This run uses the ASAP7 PDK with modified .lib files. The gates' delay, capacitance and power values were changed, so the results differ from those of the original ASAP7. The other PDK files (.lef, .gds, wire RC) are unchanged.

File: config.mk
export PLATFORM = asap7
export DESIGN_NAME = cell_rmw_initiator
export DESIGN_NICKNAME = d
export VERILOG_FILES = /design/src/rtl/cell_rmw_initiator.sv
export SDC_FILE = /design/constraint.sdc
export NUM_CORES = 1
export LEC_CHECK = 0
export BUFFER_PORTS_ARGS = -buffer_cell BUFx2_ASAP7_75t_R
export CORE_ASPECT_RATIO = 1.4
export CORE_MARGIN = 2
export CORE_UTILIZATION = 50
export CORNER = TC
export CTS_CLUSTER_DIAMETER = 30
export CTS_CLUSTER_SIZE = 30
export DETAILED_ROUTE_END_ITERATION = 10
export GPL_TIMING_DRIVEN = 0
export HOLD_SLACK_MARGIN = 5.0
export PLACE_DENSITY = 0.76
export SYNTH_ARGS = -nofsm -noshare
export SYNTH_HDL_FRONTEND = slang
export SYNTH_SLANG_ARGS = --single-unit
export TC_NLDM_LIB_FILES = /design/modified/asap7sc7p5t_AO_RVT_TT_nldm_211120.lib /design/modified/asap7sc7p5t_INVBUF_RVT_TT_nldm_220122.lib /design/modified/asap7sc7p5t_OA_RVT_TT_nldm_211120.lib /design/modified/asap7sc7p5t_SIMPLE_RVT_TT_nldm_211120.lib /design/modified/asap7sc7p5t_SEQ_RVT_TT_nldm_220123.lib
File: constraint.sdc
# times in ps, capacitances in fF
create_clock -name clk -period 340 [get_ports clk]
set_input_delay 34 -clock clk [delete_from_list [all_inputs] [get_ports clk]]
set_output_delay 34 -clock clk [all_outputs]
set_load 10 [all_outputs]
File: src/rtl/cell_rmw_initiator.sv
// -----------------------------------------------------------------------------
// cell_rmw_initiator
//
// Purpose
//   Request initiator for the 4-bit cell RAM read/write port. It sits between
//   the sketch hash/update logic and the dual-port cell RAM. It accepts one
//   cell operation at a time over a valid/ready handshake:
//     READ     returns the cell value
//     WRITE    stores req_data and returns 0
//     ADD_SAT  adds req_data to the cell, clamps at all-ones, writes the
//              result back and returns it
//   It drives the RAM's multi-cycle request/complete protocol and produces
//   exactly one response pulse per accepted operation.
//
// Configuration
//   RMW_TIMEOUT_EN  When defined, a wait for ram_dout_valid gives up after
//                   TIMEOUT cycles. The op then answers with rsp_err=1 and
//                   rsp_data=0, and an ADD_SAT skips its write phase. When
//                   undefined, the initiator waits for the RAM indefinitely.
//
// Parameters
//   ADDR_W      cell address width
//   DATA_W      cell width
//   DEPTH       number of valid cells; addresses >= DEPTH are rejected
//   GAP_CYCLES  idle cycles after each ram_dout_valid before the next ram_en
//               (a value of 0 is treated as 1)
//   TIMEOUT     wait limit in cycles, used only with RMW_TIMEOUT_EN
//
// Ports
//   clk, rst        clock, synchronous active-high reset
//   req_valid/ready upstream handshake; req_ready is high only while idle
//   req_op          00 READ, 01 WRITE, 10 ADD_SAT, 11 reserved (rejected)
//   req_addr        cell address
//   req_data        write data / addend
//   rsp_valid       one-cycle response pulse
//   rsp_data        READ: cell value, ADD_SAT: new value, WRITE/error: 0
//   rsp_err         qualifies rsp_valid: bad address/op, or a wait timeout
//   ram_en          one-cycle access strobe
//   ram_we          0 read, 1 write; meaningful while ram_en is high
//   ram_addr        held at the request address for the whole op
//   ram_din         write data; held stable while an access is outstanding
//   ram_dout        RAM read data, sampled with ram_dout_valid
//   ram_dout_valid  access-complete pulse (read data or write ack)
// -----------------------------------------------------------------------------
module cell_rmw_initiator #(
    parameter int ADDR_W     = 10,
    parameter int DATA_W     = 4,
    parameter int DEPTH      = 535,
    parameter int GAP_CYCLES = 1,
    parameter int TIMEOUT    = 15
) (
    input  logic              clk,
    input  logic              rst,
    input  logic              req_valid,
    output logic              req_ready,
    input  logic [1:0]        req_op,
    input  logic [ADDR_W-1:0] req_addr,
    input  logic [DATA_W-1:0] req_data,
    output logic              rsp_valid,
    output logic [DATA_W-1:0] rsp_data,
    output logic              rsp_err,
    output logic              ram_en,
    output logic              ram_we,
    output logic [ADDR_W-1:0] ram_addr,
    output logic [DATA_W-1:0] ram_din,
    input  logic [DATA_W-1:0] ram_dout,
    input  logic              ram_dout_valid
);

    localparam logic [1:0] OP_READ  = 2'b00;
    localparam logic [1:0] OP_WRITE = 2'b01;
    localparam logic [1:0] OP_ADD   = 2'b10;
    localparam logic [1:0] OP_RSVD  = 2'b11;

    // One counter serves both the post-completion gap and the wait timeout;
    // the two never run at the same time. It is sized for the larger limit.
    localparam int GAP_LAST = (GAP_CYCLES > 1) ? GAP_CYCLES - 1 : 0;
    localparam int CNT_MAX  = (TIMEOUT > GAP_CYCLES) ? TIMEOUT : GAP_CYCLES;
    localparam int CNT_W    = (CNT_MAX > 1) ? $clog2(CNT_MAX) : 1;
    localparam logic [CNT_W-1:0] GAP_END = CNT_W'(GAP_LAST);
`ifdef RMW_TIMEOUT_EN
    localparam int TO_LAST = (TIMEOUT > 1) ? TIMEOUT - 1 : 0;
    localparam logic [CNT_W-1:0] TO_END = CNT_W'(TO_LAST);
`endif

    // Address bound compared one bit wider so a DEPTH of 2**ADDR_W still works.
    localparam int AW1 = ADDR_W + 1;
    localparam logic [ADDR_W:0] DEPTH_X = AW1'(DEPTH);

    typedef enum logic [3:0] {
        S_IDLE,
        S_CHECK,
        S_RD_ISSUE,
        S_RD_WAIT,
        S_MOD,
        S_WR_ISSUE,
        S_WR_WAIT,
        S_GAP,
        S_RESP
    } state_t;

    state_t            state;
    logic [1:0]        op_q;        // registered request opcode
    logic [DATA_W-1:0] old_q;       // value read back from the cell
    logic              err_q;       // op ends with rsp_err (timeout)
    logic              gap_to_mod;  // after GAP continue to MOD, else RESP
    logic [CNT_W-1:0]  cnt;
    logic              bad_req;

    // Saturating unsigned add: any carry out of DATA_W clamps to all-ones.
    function automatic logic [DATA_W-1:0] sat_add(
        input logic [DATA_W-1:0] a,
        input logic [DATA_W-1:0] b
    );
        logic [DATA_W:0] sum;
        sum = {1'b0, a} + {1'b0, b};
        return sum[DATA_W] ? {DATA_W{1'b1}} : sum[DATA_W-1:0];
    endfunction

    // Response payload for a successful op. For ADD_SAT the saturated
    // result is what was written, so it is still sitting in ram_din.
    function automatic logic [DATA_W-1:0] resp_value(
        input logic [1:0]        op,
        input logic [DATA_W-1:0] rd_val,
        input logic [DATA_W-1:0] wr_val
    );
        case (op)
            OP_READ: return rd_val;
            OP_ADD:  return wr_val;
            default: return '0;
        endcase
    endfunction

    // ram_addr holds the registered request address for the whole op.
    assign bad_req = (op_q == OP_RSVD) || ({1'b0, ram_addr} >= DEPTH_X);

    always_ff @(posedge clk) begin
        if (rst) begin
            state      <= S_IDLE;
            req_ready  <= 1'b1;
            rsp_valid  <= 1'b0;
            rsp_data   <= '0;
            rsp_err    <= 1'b0;
            ram_en     <= 1'b0;
            ram_we     <= 1'b0;
            ram_addr   <= '0;
            ram_din    <= '0;
            op_q       <= '0;
            old_q      <= '0;
            err_q      <= 1'b0;
            gap_to_mod <= 1'b0;
            cnt        <= '0;
        end else begin
            // Strobes and response fields are single-cycle pulses.
            ram_en    <= 1'b0;
            ram_we    <= 1'b0;
            rsp_valid <= 1'b0;
            rsp_data  <= '0;
            rsp_err   <= 1'b0;

            case (state)
                S_IDLE: begin
                    if (req_valid) begin
                        req_ready <= 1'b0;
                        op_q      <= req_op;
                        ram_addr  <= req_addr;
                        ram_din   <= req_data;
                        err_q     <= 1'b0;
                        state     <= S_CHECK;
                    end
                end

                S_CHECK: begin
                    if (bad_req) begin
                        // Rejected without touching the RAM.
                        rsp_valid <= 1'b1;
                        rsp_err   <= 1'b1;
                        state     <= S_RESP;
                    end else if (op_q == OP_WRITE) begin
                        ram_en <= 1'b1;
                        ram_we <= 1'b1;
                        state  <= S_WR_ISSUE;
                    end else begin
                        // READ and the read half of ADD_SAT.
                        ram_en <= 1'b1;
                        state  <= S_RD_ISSUE;
                    end
                end

                S_RD_ISSUE: begin
                    cnt   <= '0;
                    state <= S_RD_WAIT;
                end

                S_RD_WAIT: begin
                    if (ram_dout_valid) begin
                        old_q      <= ram_dout;
                        gap_to_mod <= (op_q == OP_ADD);
                        cnt        <= '0;
                        state      <= S_GAP;
                    end
`ifdef RMW_TIMEOUT_EN
                    else if (cnt == TO_END) begin
                        err_q      <= 1'b1;
                        gap_to_mod <= 1'b0;
                        cnt        <= '0;
                        state      <= S_GAP;
                    end else begin
                        cnt <= cnt + 1'b1;
                    end
`endif
                end

                S_MOD: begin
                    // ram_din still carries the addend from the request.
                    ram_din <= sat_add(old_q, ram_din);
                    ram_en  <= 1'b1;
                    ram_we  <= 1'b1;
                    state   <= S_WR_ISSUE;
                end

                S_WR_ISSUE: begin
                    cnt   <= '0;
                    state <= S_WR_WAIT;
                end

                S_WR_WAIT: begin
                    if (ram_dout_valid) begin
                        gap_to_mod <= 1'b0;
                        cnt        <= '0;
                        state      <= S_GAP;
                    end
`ifdef RMW_TIMEOUT_EN
                    else if (cnt == TO_END) begin
                        err_q      <= 1'b1;
                        gap_to_mod <= 1'b0;
                        cnt        <= '0;
                        state      <= S_GAP;
                    end else begin
                        cnt <= cnt + 1'b1;
                    end
`endif
                end

                // Idle window after every RAM completion; the RAM is busy
                // for a cycle after ram_dout_valid and must not see ram_en.
                S_GAP: begin
                    if (cnt == GAP_END) begin
                        cnt <= '0;
                        if (gap_to_mod) begin
                            state <= S_MOD;
                        end else begin
                            rsp_valid <= 1'b1;
                            rsp_err   <= err_q;
                            rsp_data  <= err_q ? '0 : resp_value(op_q, old_q, ram_din);
                            state     <= S_RESP;
                        end
                    end else begin
                        cnt <= cnt + 1'b1;
                    end
                end

                S_RESP: begin
                    req_ready <= 1'b1;
                    state     <= S_IDLE;
                end

                default: begin
                    req_ready <= 1'b1;
                    state     <= S_IDLE;
                end
            endcase
        end
    end

endmodule

File: asap7_excerpts/config.mk
# From asap7/config.mk (excerpt)
# The design's config.mk overrides what is set with ?=.
export DONT_USE_CELLS          = *x1p*_ASAP7* *xp*_ASAP7*
export DONT_USE_CELLS          += SDF* ICG*
export IO_PLACER_H             ?= M4
export IO_PLACER_V             ?= M5
export PLACE_DENSITY ?= 0.60
export MIN_ROUTING_LAYER       ?= M2
export MIN_CLK_ROUTING_LAYER   ?= M4
export MAX_ROUTING_LAYER       ?= M7
File: asap7_excerpts/tech.lef
# From asap7/lef/asap7_tech_1x_201209.lef (excerpt)
LAYER M2
  TYPE ROUTING ;
  DIRECTION HORIZONTAL ;
  WIDTH 0.018 ;
  PITCH 0.045 0.036 ;
END M2
LAYER M3
  TYPE ROUTING ;
  DIRECTION VERTICAL ;
  PITCH 0.036 ;
  WIDTH 0.018 ;
END M3
LAYER M4
  TYPE ROUTING ;
  DIRECTION HORIZONTAL ;
  PITCH 0.048 ;
  WIDTH 0.024 ;
END M4
LAYER M5
  TYPE ROUTING ;
  DIRECTION VERTICAL ;
  PITCH 0.048 ;
  WIDTH 0.024 ;
END M5
LAYER M6
  TYPE ROUTING ;
  DIRECTION HORIZONTAL ;
  PITCH 0.064 ;
  WIDTH 0.032 ;
END M6
LAYER M7
  TYPE ROUTING ;
  DIRECTION VERTICAL ;
  PITCH 0.064 ;
  WIDTH 0.032 ;
  TYPE ROUTING ;
  DIRECTION VERTICAL ;
END M7
# From asap7/lef/asap7sc7p5t_28_R_1x_220121a.lef (excerpt)
SITE asap7sc7p5t
  CLASS CORE ;
  SIZE 0.054 BY 0.270 ;
END asap7sc7p5t
File: asap7_excerpts/setRC.tcl
# From asap7/setRC.tcl (excerpt)
# Resistance in kohm and capacitance in fF, per um of wire. Final timing uses extracted values instead.
set_layer_rc -layer M2 -resistance 4.62311E-02 -capacitance 1.84542E-01
set_layer_rc -layer M3 -resistance 3.63251E-02 -capacitance 1.53955E-01
set_layer_rc -layer M4 -resistance 2.03083E-02 -capacitance 1.89434E-01
set_layer_rc -layer M5 -resistance 1.93005E-02 -capacitance 1.71593E-01
set_layer_rc -layer M6 -resistance 1.18619E-02 -capacitance 1.76146E-01
set_layer_rc -layer M7 -resistance 1.25311E-02 -capacitance 1.47030E-01
set_wire_rc -signal -resistance 3.23151E-02 -capacitance 1.73323E-01
set_wire_rc -clock -resistance 5.13971E-02 -capacitance 1.44549E-01
File: asap7_excerpts/modified/cells.lib
/* modified .lib: these are not the original PDK's values */
/* An excerpt, not the whole library; the values are the modified ones that the flow read. Cells:
   for some kinds of gate, the type with the most total area after synthesis of run 1. Some cells of
   the worst setup path after synthesis of run 1 are included. Delay tables are given for some arcs
   of that path, cut to the rows and columns near its slews and loads. Of an arc's conditions, only
   those that set its delay on the path are kept. Further tables are examples, with their first few
   index points only. All files have the units and conditions of the first. Other cells, attributes
   and tables are omitted. */
/* /design/modified/asap7sc7p5t_AO_RVT_TT_nldm_211120.lib (modified) */
library (asap7sc7p5t_AO_RVT_TT_nldm_211120) {
  delay_model : table_lookup;
  capacitive_load_unit (1,ff);
  leakage_power_unit : "1pW";
  time_unit : "1ps";
  voltage_unit : "1V";
  nom_voltage : 0.7;
  lu_table_template (delay_template_7x7_x1) {
    variable_1 : input_net_transition;
    variable_2 : total_output_net_capacitance;
  }
  cell (AO21x1_ASAP7_75t_R) {
    area : 0.08748;
    leakage_power () {
      value : 161.373;
    }
    pin (Y) {
      direction : output;
      function : "(A1 * A2) + (B)";
    }
    pin (A1) {
      direction : input;
      capacitance : 0.639429;
      rise_capacitance : 0.639429;
      fall_capacitance : 0.629601;
    }
    pin (A2) {
      direction : input;
      capacitance : 0.655523;
      rise_capacitance : 0.655523;
      fall_capacitance : 0.655051;
    }
    pin (B) {
      direction : input;
      capacitance : 0.656348;
      rise_capacitance : 0.649186;
      fall_capacitance : 0.656348;
    }
  }
  cell (AO32x1_ASAP7_75t_R) {
    area : 0.11664;
    pin (Y) {
      direction : output;
      function : "(A1 * A2 * A3) + (B1 * B2)";
      timing () {
        related_pin : "A3";
        timing_sense : positive_unate;
        timing_type : combinational;
        when : "(A1 * A2 * B1 * !B2)";
        cell_fall (delay_template_7x7_x1) {
          index_1 ("10, 20, 40");
          index_2 ("0.72, 1.44");
          values ( \
            "28.4413, 31.5703", \
            "30.8674, 34.0041", \
            "35.5645, 38.7033" \
          );
        }
      }
    }
    pin (A1) {
      direction : input;
      capacitance : 0.577759;
      rise_capacitance : 0.573288;
      fall_capacitance : 0.577759;
    }
    pin (A2) {
      direction : input;
      capacitance : 0.479403;
      rise_capacitance : 0.479403;
      fall_capacitance : 0.475159;
    }
    pin (A3) {
      direction : input;
      capacitance : 0.535126;
      rise_capacitance : 0.535126;
      fall_capacitance : 0.530209;
    }
    pin (B1) {
      direction : input;
      capacitance : 0.509509;
      rise_capacitance : 0.509509;
      fall_capacitance : 0.509493;
    }
    pin (B2) {
      direction : input;
      capacitance : 0.461303;
      rise_capacitance : 0.461303;
      fall_capacitance : 0.454795;
    }
  }
}
/* /design/modified/asap7sc7p5t_INVBUF_RVT_TT_nldm_220122.lib (modified) */
library (asap7sc7p5t_INVBUF_RVT_TT_nldm_211120) {
  lu_table_template (delay_template_7x7_x1) {
    variable_1 : input_net_transition;
    variable_2 : total_output_net_capacitance;
  }
  power_lut_template (power_template_7x7_x1) {
    variable_1 : input_transition_time;
    variable_2 : total_output_net_capacitance;
  }
  cell (BUFx2_ASAP7_75t_R) {
    area : 0.0729;
    leakage_power () {
      value : 253.752;
    }
    pin (Y) {
      direction : output;
      function : "A";
      timing () {
        related_pin : "A";
        timing_sense : positive_unate;
        timing_type : combinational;
        cell_fall (delay_template_7x7_x1) {
          index_1 ("5, 10, 20");
          index_2 ("1.44, 2.88, 5.76");
          values ( \
            "17.1762, 20.0115, 24.9059", \
            "18.7435, 21.599, 26.4939", \
            "22.1659, 24.9418, 29.7744" \
          );
        }
      }
      internal_power () {
        related_pin : "A";
        rise_power (power_template_7x7_x1) {
          index_1 ("5, 10, 20");
          index_2 ("1.44, 2.88, 5.76");
          values ( \
            "0.232883, 0.244019, 0.254076", \
            "0.227998, 0.23821, 0.249599", \
            "0.217832, 0.224351, 0.231663" \
          );
        }
      }
    }
    pin (A) {
      direction : input;
      capacitance : 0.427423;
      rise_capacitance : 0.427423;
      fall_capacitance : 0.427384;
    }
  }
  cell (INVx1_ASAP7_75t_R) {
    area : 0.04374;
    leakage_power () {
      value : 108.457;
    }
    pin (Y) {
      direction : output;
      function : "!A";
      timing () {
        related_pin : "A";
        timing_sense : negative_unate;
        timing_type : combinational;
        cell_rise (delay_template_7x7_x1) {
          index_1 ("5, 10");
          index_2 ("0.72, 1.44, 2.88");
          values ( \
            "5.59479, 7.97141, 12.6162", \
            "7.04648, 9.40888, 14.0234" \
          );
        }
      }
    }
    pin (A) {
      direction : input;
      capacitance : 0.607529;
      rise_capacitance : 0.607529;
      fall_capacitance : 0.607254;
    }
  }
}
/* /design/modified/asap7sc7p5t_OA_RVT_TT_nldm_211120.lib (modified) */
library (asap7sc7p5t_OA_RVT_TT_nldm_211120) {
  lu_table_template (delay_template_7x7_x1) {
    variable_1 : input_net_transition;
    variable_2 : total_output_net_capacitance;
  }
  power_lut_template (power_template_7x7_x1) {
    variable_1 : input_transition_time;
    variable_2 : total_output_net_capacitance;
  }
  cell (OA211x2_ASAP7_75t_R) {
    area : 0.11664;
    leakage_power () {
      value : 269.358;
    }
    pin (Y) {
      direction : output;
      function : "(A1 * B * C) + (A2 * B * C)";
      timing () {
        related_pin : "A1";
        timing_sense : positive_unate;
        timing_type : combinational;
        cell_rise (delay_template_7x7_x1) {
          index_1 ("5, 10, 20");
          index_2 ("1.44, 2.88, 5.76");
          values ( \
            "21.0999, 24.4578, 30.0642", \
            "22.23, 25.5921, 31.1919", \
            "24.7124, 28.0624, 33.6456" \
          );
        }
      }
      internal_power () {
        related_pin : "C";
        when : "(!A1 * A2 * B)";
        rise_power (power_template_7x7_x1) {
          index_1 ("5, 10");
          index_2 ("1.44, 2.88");
          values ( \
            "0.189749, 0.195982", \
            "0.187762, 0.194135" \
          );
        }
      }
    }
    pin (A1) {
      direction : input;
      capacitance : 0.400235;
      rise_capacitance : 0.396161;
      fall_capacitance : 0.400235;
    }
    pin (A2) {
      direction : input;
      capacitance : 0.423865;
      rise_capacitance : 0.423654;
      fall_capacitance : 0.423865;
    }
    pin (B) {
      direction : input;
      capacitance : 0.322926;
      rise_capacitance : 0.322926;
      fall_capacitance : 0.31779;
    }
    pin (C) {
      direction : input;
      capacitance : 0.331652;
      rise_capacitance : 0.331652;
      fall_capacitance : 0.324602;
    }
  }
}
/* /design/modified/asap7sc7p5t_SIMPLE_RVT_TT_nldm_211120.lib (modified) */
library (asap7sc7p5t_SIMPLE_RVT_TT_nldm_211120) {
  lu_table_template (delay_template_7x7_x1) {
    variable_1 : input_net_transition;
    variable_2 : total_output_net_capacitance;
  }
  cell (AND2x2_ASAP7_75t_R) {
    area : 0.08748;
    pin (Y) {
      direction : output;
      function : "(A * B)";
      timing () {
        related_pin : "B";
        timing_sense : positive_unate;
        timing_type : combinational;
        cell_fall (delay_template_7x7_x1) {
          index_1 ("5, 10");
          index_2 ("1.44, 2.88");
          values ( \
            "16.3465, 19.0078", \
            "17.8002, 20.4762" \
          );
        }
      }
    }
    pin (A) {
      direction : input;
      capacitance : 0.44466;
      rise_capacitance : 0.44466;
      fall_capacitance : 0.432495;
    }
    pin (B) {
      direction : input;
      capacitance : 0.484216;
      rise_capacitance : 0.483943;
      fall_capacitance : 0.484216;
    }
  }
  cell (AND3x1_ASAP7_75t_R) {
    area : 0.08748;
    leakage_power () {
      value : 189.429;
    }
    pin (Y) {
      direction : output;
      function : "(A * B * C)";
    }
    pin (A) {
      direction : input;
      capacitance : 0.542575;
      rise_capacitance : 0.541974;
      fall_capacitance : 0.542575;
    }
    pin (B) {
      direction : input;
      capacitance : 0.508774;
      rise_capacitance : 0.508774;
      fall_capacitance : 0.497813;
    }
    pin (C) {
      direction : input;
      capacitance : 0.508107;
      rise_capacitance : 0.508107;
      fall_capacitance : 0.496135;
    }
  }
  cell (FAx1_ASAP7_75t_R) {
    area : 0.20412;
    leakage_power () {
      value : 409.525;
    }
    pin (CON) {
      direction : output;
      function : "(!A * !B) + (!A * !CI) + (!B * !CI)";
    }
    pin (SN) {
      direction : output;
      function : "(A * B * !CI) + (A * !B * CI) + (!A * B * CI) + (!A * !B * !CI)";
    }
    pin (A) {
      direction : input;
      capacitance : 1.4433;
      rise_capacitance : 1.4404;
      fall_capacitance : 1.4433;
    }
    pin (B) {
      direction : input;
      capacitance : 1.5774;
      rise_capacitance : 1.57673;
      fall_capacitance : 1.5774;
    }
    pin (CI) {
      direction : input;
      capacitance : 1.18062;
      rise_capacitance : 1.17892;
      fall_capacitance : 1.18062;
    }
  }
  cell (MAJx2_ASAP7_75t_R) {
    area : 0.13122;
    pin (Y) {
      direction : output;
      function : "(A * B) + (A * C) + (B * C)";
      timing () {
        related_pin : "C";
        timing_sense : positive_unate;
        timing_type : combinational;
        when : "(!A * B)";
        cell_fall (delay_template_7x7_x1) {
          index_1 ("20, 40");
          index_2 ("1.44, 2.88, 5.76");
          values ( \
            "27.8134, 30.9432, 36.094", \
            "32.4032, 35.523, 40.6897" \
          );
        }
      }
    }
    pin (A) {
      direction : input;
      capacitance : 0.472118;
      rise_capacitance : 0.471831;
      fall_capacitance : 0.472118;
    }
    pin (B) {
      direction : input;
      capacitance : 0.890891;
      rise_capacitance : 0.883828;
      fall_capacitance : 0.890891;
    }
    pin (C) {
      direction : input;
      capacitance : 0.757618;
      rise_capacitance : 0.757618;
      fall_capacitance : 0.756961;
    }
  }
  cell (NAND2x1_ASAP7_75t_R) {
    area : 0.08748;
    leakage_power () {
      value : 89.4108;
    }
    pin (Y) {
      direction : output;
      function : "(!A) + (!B)";
      timing () {
        related_pin : "A";
        timing_sense : negative_unate;
        timing_type : combinational;
        cell_rise (delay_template_7x7_x1) {
          index_1 ("5, 10");
          index_2 ("0.72, 1.44");
          values ( \
            "10.1696, 13.0745", \
            "11.8506, 14.8509" \
          );
        }
      }
    }
    pin (A) {
      direction : input;
      capacitance : 0.861459;
      rise_capacitance : 0.861459;
      fall_capacitance : 0.829955;
    }
    pin (B) {
      direction : input;
      capacitance : 0.861588;
      rise_capacitance : 0.860293;
      fall_capacitance : 0.861588;
    }
  }
  cell (NOR2x1_ASAP7_75t_R) {
    area : 0.08748;
    leakage_power () {
      value : 147.713;
    }
    pin (Y) {
      direction : output;
      function : "(!A * !B)";
      timing () {
        related_pin : "A";
        timing_sense : negative_unate;
        timing_type : combinational;
        cell_rise (delay_template_7x7_x1) {
          index_1 ("5, 10");
          index_2 ("0.72, 1.44, 2.88");
          values ( \
            "9.78094, 12.7377, 18.5626", \
            "11.3655, 14.3456, 20.2008" \
          );
        }
      }
    }
    pin (A) {
      direction : input;
      capacitance : 1.04141;
      rise_capacitance : 1.00229;
      fall_capacitance : 1.04141;
    }
    pin (B) {
      direction : input;
      capacitance : 1.05787;
      rise_capacitance : 1.05787;
      fall_capacitance : 1.0553;
    }
  }
  cell (OR2x2_ASAP7_75t_R) {
    area : 0.08748;
    pin (Y) {
      direction : output;
      function : "(A) + (B)";
      timing () {
        related_pin : "A";
        timing_sense : positive_unate;
        timing_type : combinational;
        cell_fall (delay_template_7x7_x1) {
          index_1 ("20, 40");
          index_2 ("1.44, 2.88");
          values ( \
            "25.9059, 29.1602", \
            "30.3211, 33.6028" \
          );
        }
      }
    }
    pin (A) {
      direction : input;
      capacitance : 0.395239;
      rise_capacitance : 0.386457;
      fall_capacitance : 0.395239;
    }
    pin (B) {
      direction : input;
      capacitance : 0.406196;
      rise_capacitance : 0.406196;
      fall_capacitance : 0.405256;
    }
  }
  cell (OR4x1_ASAP7_75t_R) {
    area : 0.10206;
    leakage_power () {
      value : 108.369;
    }
    pin (Y) {
      direction : output;
      function : "(A) + (B) + (C) + (D)";
    }
    pin (A) {
      direction : input;
      capacitance : 0.465016;
      rise_capacitance : 0.465016;
      fall_capacitance : 0.462148;
    }
    pin (B) {
      direction : input;
      capacitance : 0.430447;
      rise_capacitance : 0.422038;
      fall_capacitance : 0.430447;
    }
    pin (C) {
      direction : input;
      capacitance : 0.427266;
      rise_capacitance : 0.418883;
      fall_capacitance : 0.427266;
    }
    pin (D) {
      direction : input;
      capacitance : 0.442441;
      rise_capacitance : 0.432738;
      fall_capacitance : 0.442441;
    }
  }
  cell (XNOR2x2_ASAP7_75t_R) {
    area : 0.16038;
    leakage_power () {
      value : 295.671;
    }
    pin (Y) {
      direction : output;
      function : "(A * B) + (!A * !B)";
      timing () {
        related_pin : "A";
        timing_sense : positive_unate;
        timing_type : combinational;
        when : "B";
        cell_rise (delay_template_7x7_x1) {
          index_1 ("5, 10, 20");
          index_2 ("1.44, 2.88, 5.76");
          values ( \
            "18.0987, 21.1532, 26.3985", \
            "19.053, 22.107, 27.3535", \
            "20.911, 23.9549, 29.1819" \
          );
        }
      }
    }
    pin (A) {
      direction : input;
      capacitance : 0.933749;
      rise_capacitance : 0.929657;
      fall_capacitance : 0.933749;
    }
    pin (B) {
      direction : input;
      capacitance : 0.902734;
      rise_capacitance : 0.902734;
      fall_capacitance : 0.802339;
    }
  }
}
/* /design/modified/asap7sc7p5t_SEQ_RVT_TT_nldm_220123.lib (modified) */
library (asap7sc7p5t_SEQ_RVT_TT_nldm_220123) {
  lu_table_template (delay_template_7x7) {
    variable_1 : input_net_transition;
    variable_2 : total_output_net_capacitance;
  }
  power_lut_template (passive_power_template_7x1) {
    variable_1 : input_transition_time;
  }
  cell (DFFHQNx1_ASAP7_75t_R) {
    area : 0.2916;
    leakage_power () {
      value : 374.471;
    }
    pin (QN) {
      direction : output;
      function : "IQN";
      timing () {
        related_pin : "CLK";
        timing_sense : non_unate;
        timing_type : rising_edge;
        cell_fall (delay_template_7x7) {
          index_1 ("5, 10");
          index_2 ("1.44, 2.88, 5.76");
          values ( \
            "33.9215, 39.4931, 47.8187", \
            "35.0856, 40.6577, 48.9836" \
          );
        }
      }
    }
    pin (CLK) {
      direction : input;
      capacitance : 0.541199;
      rise_capacitance : 0.540892;
      fall_capacitance : 0.541199;
      internal_power () {
        when : "(!D * !QN)";
        fall_power (passive_power_template_7x1) {
          index_1 ("5, 10, 20");
          values ( \
            "0.482023, 0.47914, 0.474185" \
          );
        }
      }
    }
    pin (D) {
      direction : input;
      capacitance : 0.637057;
      rise_capacitance : 0.637057;
      fall_capacitance : 0.633505;
    }
    ff (IQN,IQNN) {
      clocked_on : "CLK";
      next_state : "!D";
    }
  }
}
# results with the modified .lib
== Word-level counts from Yosys, hierarchy flattened ==
Cells that the tools add are included.
Storage, ports and cells
  register bits after elaboration: 38
  output and inout port bits: 23
Cells by class
  add/subtract/negate cells: 2
  order comparisons: 1
  equal/unequal tests: 15
  mux-type cells: 28
  bitwise gates (word level): 4
  reduce and logical (&&, ||, !) cells: 19
Operators by type and width (number)
  4-bit 2-to-1 mux: 9
  4-bit one-hot mux with 7 select lines: 1
  4-bit by 3-bit equality test with 1-bit output, second input constant: 4
  4-bit one-hot mux with 2 select lines: 2
  4-bit one-hot mux with 3 select lines: 1
  10-bit >= comparator, second input constant: 1
  1-bit one-hot mux with 2 select lines: 5
  2-bit AND reduction: 5
  1-bit 2-to-1 mux: 9
  4-bit by 2-bit equality test with 1-bit output, second input constant: 2
  4-bit logical NOT: 2
  2-bit != test, second input constant: 4
  7-bit OR reduction: 1
  3-bit AND reduction: 2
  2-bit OR reduction: 3
  4-bit by 4-bit adder with 5-bit output: 1
  4-bit by 1-bit adder with 4-bit output, second input constant: 1
  2-bit equality test, second input constant: 2
  4-bit by 1-bit equality test with 1-bit output, second input constant: 1
  1-bit inverter: 4
  2-bit nonzero test: 2
  4-bit OR reduction: 1
  3-bit 2-to-1 mux: 1
  3-bit nonzero test: 1
  4 further kinds: 4

== Longest topological paths before layout ==
Gate-level depths: netlist of run 1.
  depth in word-level cells: 4
  depth in mapped cells: 8
  depth with buffers taken out: 7

== Least setup slack after synthesis of run 1 ==
Ideal clock, no wire load.
  path type: register to register
  start point: register old_q[0]
  end point: register ram_din[0]
  library setup time: 14.2 ps
  arrival: 219.0 ps
  data required time: 325.8 ps
  slack: 106.8 ps
  stages on the path, launching flop included: 9
  buffers on the path: 1
  clock period less this slack: 233.2 ps
  cell sequence: DFFHQNx1 > OR2x2 > BUFx2 > FAx1 > FAx1 > MAJx2 > AND2x2 > AO32x1 > AOI221x1
On the way
  cells in the longest elaborated chain, start to end: 3
Ends and longest elaborated chain
  from (decl): RTL line 104  | logic [DATA_W-1:0] old_q;
  from (signal assigned): RTL line 197  | old_q <= ram_dout;
  4-bit by 4-bit adder with 5-bit output: RTL line 116  | sum = {1'b0, a} + {1'b0, b};
  4-bit 2-to-1 mux: RTL line 117  | return sum[DATA_W] ? {DATA_W{1'b1}} : sum[DATA_W-1:0];
  4-bit one-hot mux with 2 select lines: RTL line 161  | case (state)
  to (signal assigned): RTL line 167  | ram_din <= req_data;
  to (signal assigned): RTL line 216  | ram_din <= sat_add(old_q, ram_din);
  to (decl): RTL line 65  | output logic [DATA_W-1:0] ram_din,
No other way between the ends.
A chain may end at the register's enable or synchronous reset.

== Worst setup path after layout of run 1 ==
Same ends and word-level chain as after synthesis.

== The excerpt's cells in the synthesized netlist of run 1 ==
Cells by type
  DFFHQNx1: number 38, total area 11.081 um^2
  OA211x2: number 23, total area 2.683 um^2
  BUFx2: number 33, total area 2.406 um^2
  INVx1: number 39, total area 1.706 um^2
  NAND2x1: number 18, total area 1.575 um^2
  AO21x1: number 17, total area 1.487 um^2
  AND3x1: number 9, total area 0.787 um^2
  OR4x1: number 7, total area 0.714 um^2
  FAx1: number 2, total area 0.408 um^2
  AND2x2: number 4, total area 0.350 um^2
  OR2x2: number 3, total area 0.262 um^2
  AO32x1: number 2, total area 0.233 um^2
  XNOR2x2: number 1, total area 0.160 um^2
  MAJx2: number 1, total area 0.131 um^2
  NOR2x1: number 1, total area 0.087 um^2
  types not in the excerpt (14): number 40, total area 4.899 um^2
  total: number 238, total area 28.970 um^2

== Slew, load and delay along the worst setup path after synthesis of run 1 ==
Ideal clock, no wire load.
Launch
  path type: register to register
  clock arrival at the launching flip-flop: 0.0 ps
Arc by arc
  DFFHQNx1: pins CLK->QN, edges rise->fall, input transition 0.0 ps, output load 3.29 fF, arc delay 39.5 ps
  OR2x2: pins A->Y, edges fall->fall, input transition 25.2 ps, output load 0.43 fF, arc delay 24.8 ps
  BUFx2: pins A->Y, edges fall->fall, input transition 7.6 ps, output load 1.18 fF, arc delay 17.5 ps
  FAx1: pins CI->CON, edges fall->rise, input transition 8.2 ps, output load 1.18 fF, arc delay 20.4 ps
  FAx1: pins CI->CON, edges rise->fall, input transition 37.3 ps, output load 1.25 fF, arc delay 24.2 ps
  MAJx2: pins C->Y, edges fall->fall, input transition 35.4 ps, output load 0.48 fF, arc delay 29.3 ps
  AND2x2: pins B->Y, edges fall->fall, input transition 8.1 ps, output load 2.38 fF, arc delay 19.0 ps
  AO32x1: pins A3->Y, edges fall->fall, input transition 11.2 ps, output load 0.96 fF, arc delay 29.8 ps
  AOI221x1: pins A2->Y, edges fall->rise, input transition 12.8 ps, output load 0.64 fF, arc delay 14.6 ps
At the end point
  arrival: 219.0 ps
  data required time: 325.8 ps
  slack: 106.8 ps

# results with the modified .lib
==> reports/qor.csv, run 1 <==
stage,metric,value,unit
clock_tree,Root Buffer,BUFx2,
synthesis,Post-Synthesis Cells,238,
sta,Hold Fails Final Rpt,0,
synthesis,mean post-synth cell area,0.122,µm²
detailed_routing,Vias/cell,6.23,
sta,final period utilization,71.6,%
detailed_routing,Vias,2200,
power,Pwr Density,17700,mW/mm²
finish,"commonest non-fill, non-tap cells in the layout","BUFx2, INVx1, DFFHQNx1",
synthesis,#FFs+latches synth,38,
sta,Layout Skew,4.72,ps
synthesis,Synthesized Nets,264,
synthesis,number of distinct library cells after synthesis,29,
synthesis,Compound-Gate Fraction of Synth Area,24.4,%
critical_path,Crit path arrival time,285,ps
sta,Slew @ Worst Pin,49.6,ps
detailed_routing,number of detailed-route iterations in the first pass,2,
clock_tree,post_cts resized,0,
clock_tree,Post-CTS Setup Inserts,0,
detailed_routing,Post-route DRC,0,
sta,final setup violation count,0,
critical_path,"critical path, cell by cell",OR2x2 > BUFx2 > FAx1 > FAx1 > MAJx2 > AND2x2 > AO32x1 > AOI221x1,
clock_tree,CTS Buf Count,5,
detailed_routing,Total Wirelength,596,µm
die,io pins,47,
finish,Layout area overhead,19.2,%
global_routing,Congestion Overflow GR,0,
global_routing,first-pass GRT wire length,959,µm
sta,Fmax achieved,4.11,GHz
flow_run,Max Cap Viol,0,
worst_hold_path,worst min path class,primary input to flop,
clock_tree,clock latency on the worst-skew pair,49,ps
power,maximum vdd ir drop,2.86,mV
synthesis,largest family of logic cells by synthesized area,compound AO/OA/AOI/OAI gates,
synthesis,warnings from Yosys,1,
die,standard-cell rows,32,
clock_tree,clk buf depth,2,
sta,Final Max Tran Viols,0,
power,Pleak,0.0515,µW
critical_path,Crit-path slowest cell,DFFHQNx1,
finish,fin util,62.7,%
outcome,status,finished clean,
placement,number of I/O port buffers,45,
placement,RePlAce Congestion,0.531,
finish,share of post-route cells with drive strength above 1,43.3,%
die,Die X,10.4,µm
critical_path,CP Launch Type,flop,
finish,number of diodes,0,
detailed_routing,First DRT Iteration DRCs,49,
critical_path,kind of critical path,flop to flop,
die,die area,136,µm²
finish,"commonest non-fill, non-tap cell in the layout",BUFx2,
synthesis,XOR/XNOR Fraction of Synth Area,0.554,%
placement,dpl ws,95.7,ps
placement,dpl cell area,34.1,µm²
synthesis,simple-gate share of the synthesized area,19.4,%
die,core area,55.1,µm²
die,die height,13.0,µm
global_routing,vias in the first global route,2063,
clock_tree,hold_buf cts,0,
sta,worst setup margin,96.4,ps
sta,normalized max-slew margin,84.5,%
synthesis,register area share after synthesis,38.2,%
clock_tree,H-Tree Level Count,2,
placement,Detail Placement HPWL,479,µm
power,Pwr Total,611,µW
clock_tree,clock slew at reported path FFs,34,ps
critical_path,CP Max Fanout,5,
critical_path,R2R Setup Slk,96,ps
global_routing,GRT Util Overall,5.46,%
critical_path,critical path required time,381,ps
clock_tree,Num Clock Sinks,38,
die,Initial Util,52.6,%
sta,final worst path period need,244,ps
clock_tree,TritonCTS clock tree,done,
finish,cell area after layout,34.5,µm²
global_routing,largest net degree at the start of global routing,11,
synthesis,Adder-Cell Fraction of Synth Area,1.86,%
critical_path,Setup crit end kind,flop,
critical_path,CP max stage delay,48,ps
synthesis,"Cell Area, Synth",29.0,µm²
sta,setup_tns,0,ps
finish,Nets,316,
critical_path,Worst path most repeated cell,FAx1,
sta,unrepaired setup endpoints after global routing,no,
detailed_routing,Routed Antenna Nets,0,
detailed_routing,DR WL/cell,1.69,µm
stage by stage:
stage | std cells | hold WS [ps]
final | 353 | 11.9
after global routing | 353 | 11.1
after CTS | 353 | 11.1
after detailed placement | 347 | 45.0
after global placement | 347 | 43.4
after floorplan | 238 | 41.7
cell type report:
| type | count | area [µm²] |
|---|---|---|
| clock inverter | 1 | 0.0583 |
| buffer | 36 | 2.81 |
| fill | 332 | 20.5 |
| clock buffer | 5 | 0.365 |
| tap | 64 | 1.87 |
| sequential | 38 | 11.1 |
| timing repair buffer | 45 | 3.28 |
| multi-input combinational | 125 | 13.4 |
| inverter | 39 | 1.71 |
synthesized netlist by cell type:
cell type,number,area (µm²)
INVx1,39,1.71
DFFHQNx1,38,11.1
BUFx2,33,2.41
OA211x2,23,2.68
NAND2x1,18,1.57
AO21x1,17,1.49
AND3x1,9,0.787
OR3x1,8,0.700
OR4x1,7,0.714
AND4x1,6,0.612
OAI21x1,6,0.700
AND2x2,4,0.350
AO221x1,4,0.583
OA21x2,4,0.408
AOI21x1,3,0.350
OR2x2,3,0.262
AO32x1,2,0.233
BUFx6f,2,0.292
FAx1,2,0.408
AND5x1,1,0.117
AO31x2,1,0.233
AOI211x1,1,0.175
AOI221x1,1,0.204
BUFx4f,1,0.117
MAJx2,1,0.131
NAND3x2,1,0.292
NOR2x1,1,0.0875
OR5x1,1,0.117
XNOR2x2,1,0.160
worst max-delay path: cells and delay by family (launching register included):
kind	cells	cell delay (ps)
fa+ha+maj	3	77
simple gates	2	46
compound gates	2	46
flops	1	48
buf+inv	1	18
routing by layer:
layer	vias to the layer above	routed length, µm	global-route usage (%)	share of wire, %
M2	1149	213	9.79	36
M5	0	25	1.93	4.2
M1	888	-	-	-
M6	0	0	0	0
M4	26	62	2.92	10
M7	-	0	0	0
M3	137	294	11.9	49
final timing paths:
| check | depth (start not counted) | from | to |
|---|---|---|---|
| min reg2reg | 1 | ram_din[0] | ram_din[0] |
| min | 2 | rst | ram_din[2] |
| max reg2reg | 8 | old_q[0] | ram_din[0] |
| max | 8 | old_q[0] | ram_din[0] |
logic make-up after synthesis:
logic type | count (synthesis)
AOI/OAI and AO/OA | 62
xor gates and xnor gates | 1
adders and majority gates | 3
buffers and inverters | 75
DFF | 38
and+or+nand+nor | 59
power by group:
part	switching, µW	internal, µW	leakage (µW)
sequential	25.8	157	0.0138
clock	43.5	21.2	0.000743
combinational	203	160	0.0369
total	272	339	0.0515
sequential cells by signal, summed over array words and instances, names as in the netlist:
name,flops
req_ready,1
ram_din,4
state,4
ram_en,1
rsp_err,1
cnt,4
gap_to_mod,1
old_q,4
rsp_data,4
ram_we,1
op_q,2
ram_addr,10
rsp_valid,1
(Power assumes the default switching activity.)
==> run 2: changes to the inputs <==
--- a/config.mk
+++ b/config.mk
@@ -15,7 +15,7 @@
 export DETAILED_ROUTE_END_ITERATION = 10
 export GPL_TIMING_DRIVEN = 0
 export HOLD_SLACK_MARGIN = 5.0
-export PLACE_DENSITY = 0.76
+export PLACE_DENSITY = 0.79
 export SYNTH_ARGS = -nofsm -noshare
 export SYNTH_HDL_FRONTEND = slang
 export SYNTH_SLANG_ARGS = --single-unit
==> constraint.sdc (replaced) <==
# times in ps, capacitances in fF
create_clock -name clk -period 220 [get_ports clk]
set_input_delay 22 -clock clk [delete_from_list [all_inputs] [get_ports clk]]
set_output_delay 22 -clock clk [all_outputs]
set_load 10 [all_outputs]
# results with the modified .lib
==> reports/qor.csv, run 2 (synthesis gave the netlist of run 1 again) <==
stage,metric,value,unit,change
critical_path,CP Max Fanout,6,,was 5
detailed_routing,DR WL/cell,1.64,µm,was 1.69 µm
detailed_routing,WL M3,292,µm,was 294 µm
global_routing,vias in the first global route,2146,,"was 2,063"
sta,final worst path period need,214,ps,was 244 ps
global_routing,largest net degree at the start of global routing,12,,was 11
die,die area,136,µm²,unchanged
sta,Layout Skew,5.67,ps,was 4.72 ps
detailed_routing,WL M2,214,µm,was 213 µm
outcome,status,finished clean,,unchanged
finish,Layout area overhead,23.7,%,was 19.2%
die,Initial Util,52.6,%,unchanged
placement,Detail Placement HPWL,472,µm,was 479 µm
detailed_routing,Vias/cell,6.10,,was 6.23
clock_tree,clk buf depth,2,,unchanged
critical_path,kind of critical path,flop to flop,,unchanged
finish,max FFs per register,10,,unchanged
die,Die X,10.4,µm,unchanged
clock_tree,TritonCTS clock tree,done,,unchanged
placement,dpl cell area,34.2,µm²,was 34.1 µm²
clock_tree,Root Buffer,BUFx2,,unchanged
finish,"commonest non-fill, non-tap cells in the layout","BUFx2, INVx1, DFFHQNx1",,unchanged
clock_tree,Num Clock Sinks,38,,unchanged
worst_hold_path,worst min path class,primary input to flop,,unchanged
finish,fin util,65.1,%,was 62.7%
sta,Hold Fails Final Rpt,0,,unchanged
power,maximum vdd ir drop,5.51,mV,was 2.86 mV
detailed_routing,Total Wirelength,599,µm,was 596 µm
critical_path,critical path required time,260,ps,was 381 ps
finish,fillers,324,,was 332
sta,final period utilization,97.3,%,was 71.6%
finish,"Most flops, register",ram_addr,,unchanged
power,Pleak,0.0564,µW,was 0.0515 µW
flow_run,Max Cap Viol,0,,unchanged
placement,number of I/O port buffers,45,,unchanged
finish,share of post-route cells with drive strength above 1,46.0,%,was 43.3%
detailed_routing,routed wire length on M4,62,µm,unchanged
detailed_routing,Vias,2232,,"was 2,200"
detailed_routing,Post-route DRC,0,,unchanged
clock_tree,CTS Buf Count,5,,unchanged
die,io pins,47,,unchanged
sta,Fmax achieved,4.67,GHz,was 4.11 GHz
sta,final setup violation count,0,,unchanged
placement,dpl ws,-17.8,ps,was 95.7 ps
sta,setup_tns,0,ps,unchanged
critical_path,CP Launch Type,flop,,unchanged
clock_tree,H-Tree Level Count,2,,unchanged
die,core area,55.1,µm²,unchanged
detailed_routing,number of detailed-route iterations in the first pass,3,,was 2
critical_path,Setup crit end kind,flop,,unchanged
finish,"commonest non-fill, non-tap cell in the layout",BUFx2,,unchanged
finish,number of diodes,0,,unchanged
detailed_routing,Routed Antenna Nets,0,,unchanged
global_routing,first-pass GRT wire length,957,µm,was 959 µm
placement,RePlAce Congestion,0.541,,was 0.531
sta,Slew @ Worst Pin,55.2,ps,was 49.6 ps
finish,Nets,328,,was 316
die,die height,13.0,µm,unchanged
clock_tree,clock latency on the worst-skew pair,50,ps,was 49 ps
die,standard-cell rows,32,,unchanged
global_routing,GRT Util Overall,5.38,%,was 5.46%
clock_tree,clock slew at reported path FFs,37,ps,was 34 ps
sta,Final Max Tran Viols,0,,unchanged
finish,cell area after layout,35.8,µm²,was 34.5 µm²
sta,normalized max-slew margin,82.8,%,was 84.5%
critical_path,Crit path arrival time,254,ps,was 285 ps
global_routing,Congestion Overflow GR,0,,unchanged
detailed_routing,First DRT Iteration DRCs,24,,was 49
power,Pwr Density,27400,mW/mm²,"was 17,700 mW/mm²"
sta,worst setup margin,6.02,ps,was 96.4 ps
==> run 2: changes by cell type in the layout (fill, tap and decap cells not counted), sizes merged <==
| cell | before | now |
|---|---|---|
| INV | 40 | 41 |
| BUF | 86 | 98 |
==> run 2: layout make-up <==
cell class / count / area [µm²] / share of cell area, %
Timing Repair Buffer: 58 / 4.40 / 12.3
Clock buffer: 5 / 0.365 / 1.02
Inverter: 39 / 1.72 / 4.80
Clock inverter: 2 / 0.146 / 0.407
Sequential cell: 38 / 11.1 / 30.9
Buffer: 35 / 2.83 / 7.89
Tap cell: 64 / 1.87 / 5.21
Multi-Input combinational cell: 125 / 13.4 / 37.5
==> run 2: final timing paths <==
kind	slack, ps	depth (start not counted)	end	from
worst max-delay path	6	7	state[0]	state[3]
worst min-delay path	12	3	old_q[1]	ram_dout[1]
worst max register to register	6	7	state[0]	state[3]
worst min register to register	48	2	rsp_err	op_q[0]
==> run 2: what timing repair did <==
item                                   CTS  global route
setup endpoints to repair                6            13
setup buffers                            4             8
pin swaps                                8             9
endpoints found under the hold margin    5             0
hold buffers                             1             0
resized for setup                        1             4
==> run 2: through the flow <==
step                hold WS [ps]  power (µW)  cells
global placement            43.9         849    347
floorplan                   42.0         760    238
detailed placement          44.1         852    347
finish                      12.2         982    366
global route                9.78        1010    366
CTS                         11.3         965    358
==> run 2: worst max-delay path: stages (launching register included) <==
cell and delay [ps]:
DFFHQNx1 43, BUFx6f 19, INVx2 7, OR5x1 54, NAND3x2 27, AO21x1 18
OA211x2 21, BUFx6f 14
==> run 2: routing by layer <==
metal,GRT usage (%),up-vias,part of all wire (%)
M7,0,-,0
M6,0,0,0
M5,1.84,0,4.8
M4,3.15,25,10
M3,11.5,119,49
M2,9.74,1176,36
M1,-,912,-
==> run 2: power breakdown <==
group	switching, µW	leakage [µW]	total (µW)	internal (µW)
Sequential	38.4	0.0138	281	243
Clock	72.6	0.000960	108	35.0
Combinational	318	0.0417	593	274
==> run 3: changes to the inputs <==
--- a/config.mk
+++ b/config.mk
@@ -6,16 +6,17 @@
 export NUM_CORES = 1
 export LEC_CHECK = 0
 export BUFFER_PORTS_ARGS = -buffer_cell BUFx2_ASAP7_75t_R
-export CORE_ASPECT_RATIO = 1.4
+export CELL_PAD_IN_SITES_DETAIL_PLACEMENT = 1
+export CELL_PAD_IN_SITES_GLOBAL_PLACEMENT = 2
 export CORE_MARGIN = 2
-export CORE_UTILIZATION = 50
+export CORE_UTILIZATION = 31
 export CORNER = TC
 export CTS_CLUSTER_DIAMETER = 30
 export CTS_CLUSTER_SIZE = 30
 export DETAILED_ROUTE_END_ITERATION = 10
 export GPL_TIMING_DRIVEN = 0
 export HOLD_SLACK_MARGIN = 5.0
-export PLACE_DENSITY = 0.79
+export PLACE_DENSITY = 0.87
 export SYNTH_ARGS = -nofsm -noshare
 export SYNTH_HDL_FRONTEND = slang
 export SYNTH_SLANG_ARGS = --single-unit
# results with the modified .lib
==> reports/qor.csv, run 3 (synthesis gave the netlist of run 1 again) <==
stage,metric,value,unit,change
finish,fin util,39.3,%,was 65.1%
power,Pwr Total,972,µW,was 982 µW
clock_tree,TritonCTS clock tree,done,,unchanged
critical_path,Crit path arrival time,256,ps,was 254 ps
finish,fillers,603,,was 324
finish,max FFs per register,10,,unchanged
die,io pins,47,,unchanged
global_routing,first-pass GRT wire length,1050,µm,was 957 µm
detailed_routing,top layer in use,M5,,unchanged
sta,Final Max Tran Viols,0,,unchanged
detailed_routing,DR WL/cell,1.83,µm,was 1.64 µm
sta,final worst path period need,218,ps,was 214 ps
sta,Slew @ Worst Pin,48.9,ps,was 55.2 ps
detailed_routing,Post-route DRC,0,,unchanged
finish,Nets,326,,was 328
clock_tree,CTS Buf Count,5,,unchanged
finish,Layout area overhead,23.3,%,was 23.7%
die,standard-cell rows,35,,was 32
global_routing,GRT Util Overall,4.41,%,was 5.38%
clock_tree,Root Buffer,BUFx2,,unchanged
die,core area,90.8,µm²,was 55.1 µm²
placement,RePlAce Congestion,0.558,,was 0.541
finish,Reg area,11.1,µm²,unchanged
detailed_routing,WL M2,259,µm,was 214 µm
die,Initial Util,31.9,%,was 52.6%
critical_path,CP Launch Type,flop,,unchanged
detailed_routing,number of detailed-route iterations in the first pass,2,,was 3
global_routing,vias in the first global route,2151,,"was 2,146"
finish,share of post-route cells with drive strength above 1,45.2,%,was 46.0%
flow_run,Max Cap Viol,0,,unchanged
clock_tree,Num Clock Sinks,38,,unchanged
placement,Detail Placement HPWL,527,µm,was 472 µm
die,Die X,13.7,µm,was 10.4 µm
placement,dpl ws,-22.2,ps,was -17.8 ps
power,Pwr Density,27200,mW/mm²,"was 27,400 mW/mm²"
sta,Hold Fails Final Rpt,0,,unchanged
sta,Layout Skew,6.08,ps,was 5.67 ps
sta,Fmax achieved,4.59,GHz,was 4.67 GHz
worst_hold_path,worst min path class,primary input to flop,,unchanged
outcome,status,finished clean,,unchanged
sta,setup_tns,0,ps,unchanged
clock_tree,H-Tree Level Count,2,,unchanged
sta,final setup violation count,0,,unchanged
critical_path,CP Max Fanout,6,,unchanged
sta,worst setup margin,2.28,ps,was 6.02 ps
finish,"commonest non-fill, non-tap cell in the layout",BUFx2,,unchanged
detailed_routing,Total Wirelength,675,µm,was 599 µm
finish,number of diodes,0,,unchanged
critical_path,critical path required time,259,ps,was 260 ps
detailed_routing,Vias/cell,5.97,,was 6.10
power,maximum vdd ir drop,4.98,mV,was 5.51 mV
finish,"commonest non-fill, non-tap cells in the layout","BUFx2, INVx1, DFFHQNx1",,unchanged
sta,final period utilization,99.0,%,was 97.3%
finish,"Most flops, register",ram_addr,,unchanged
critical_path,kind of critical path,flop to flop,,unchanged
detailed_routing,WL M3,306,µm,was 292 µm
clock_tree,clock latency on the worst-skew pair,50,ps,about the same
power,Pleak,0.0553,µW,was 0.0564 µW
global_routing,Congestion Overflow GR,0,,unchanged
die,die height,13.7,µm,was 13.0 µm
placement,number of I/O port buffers,45,,unchanged
die,die area,187,µm²,was 136 µm²
detailed_routing,routed wire length on M4,83,µm,was 62 µm
detailed_routing,Routed Antenna Nets,0,,unchanged
detailed_routing,Vias,2204,,"was 2,232"
global_routing,largest net degree at the start of global routing,11,,was 12
clock_tree,clk buf depth,2,,unchanged
clock_tree,clock slew at reported path FFs,34,ps,was 37 ps
finish,footprint of the multi-input gates,13.4,µm²,unchanged
sta,normalized max-slew margin,84.7,%,was 82.8%
detailed_routing,First DRT Iteration DRCs,41,,was 24
critical_path,Setup crit end kind,flop,,unchanged
[run 3: changes by cell type in the layout (fill, tap and decap cells not counted)]
cell | before | now
BUFx3 | 13 | 12
BUFx4f | 1 | 0
INVx1 | 38 | 39
INVx3 | 2 | 0
[run 3: layer usage]
metal | global-route usage [%] | vias up
M1 | - | 908
M2 | 9.08 | 1159
M3 | 8.22 | 108
M4 | 3.04 | 29
M5 | 1.35 | 0
M6 | 0 | 0
M7 | 0 | -
[run 3: timing repair]
action | in CTS | in global routing
hold buffers | 2 | 0
setup buffers | 4 | 5
gates resized for setup | 2 | 2
pin swaps | 8 | 7
hold endpoints to repair | 4 | 0
setup endpoints to repair | 15 | 13
[run 3: report_power, final]
part           internal [µW]  total, µW  leakage [µW]  switching [µW]
Sequential               243        281        0.0138            37.8
Clock                   32.8        102      0.000743            69.7
Combinational            267        588        0.0408             321
[run 3: stage by stage]
stage | instances | hold WS, ps | cell area [µm²]
after floorplan | 238 | 42.0 | 29.0
after global placement | 353 | 44.7 | 34.4
after detailed placement | 353 | 44.4 | 34.4
after CTS | 364 | 10.8 | 35.2
after global routing | 369 | 8.82 | 35.7
final | 369 | 11.0 | 35.7
[run 3: layout make-up]
cell class	count	share of cell area, %
multi-input combinational	125	37.6
sequential	38	31.0
timing repair buffer	56	11.8
buffer	35	7.88
tap	70	5.72
inverter	39	4.78
clock buffer	5	1.02
clock inverter	1	0.163
[run 3: final timing paths]
kind	start	to	slack [ps]	cells past startpoint
max	state[2]	ram_din[3]	2	6
max reg2reg	state[2]	ram_din[3]	2	6
min reg2reg	op_q[0]	rsp_err	49	2
min	rst	ram_din[0]	11	3
[run 3: critical path: stages, from the launching register on]
cell,delay [ps]
DFFHQNx1,51
NAND2x1,15
OR4x1,38
BUFx2,29
NAND2x1,31
OR3x1,22
AND3x1,21
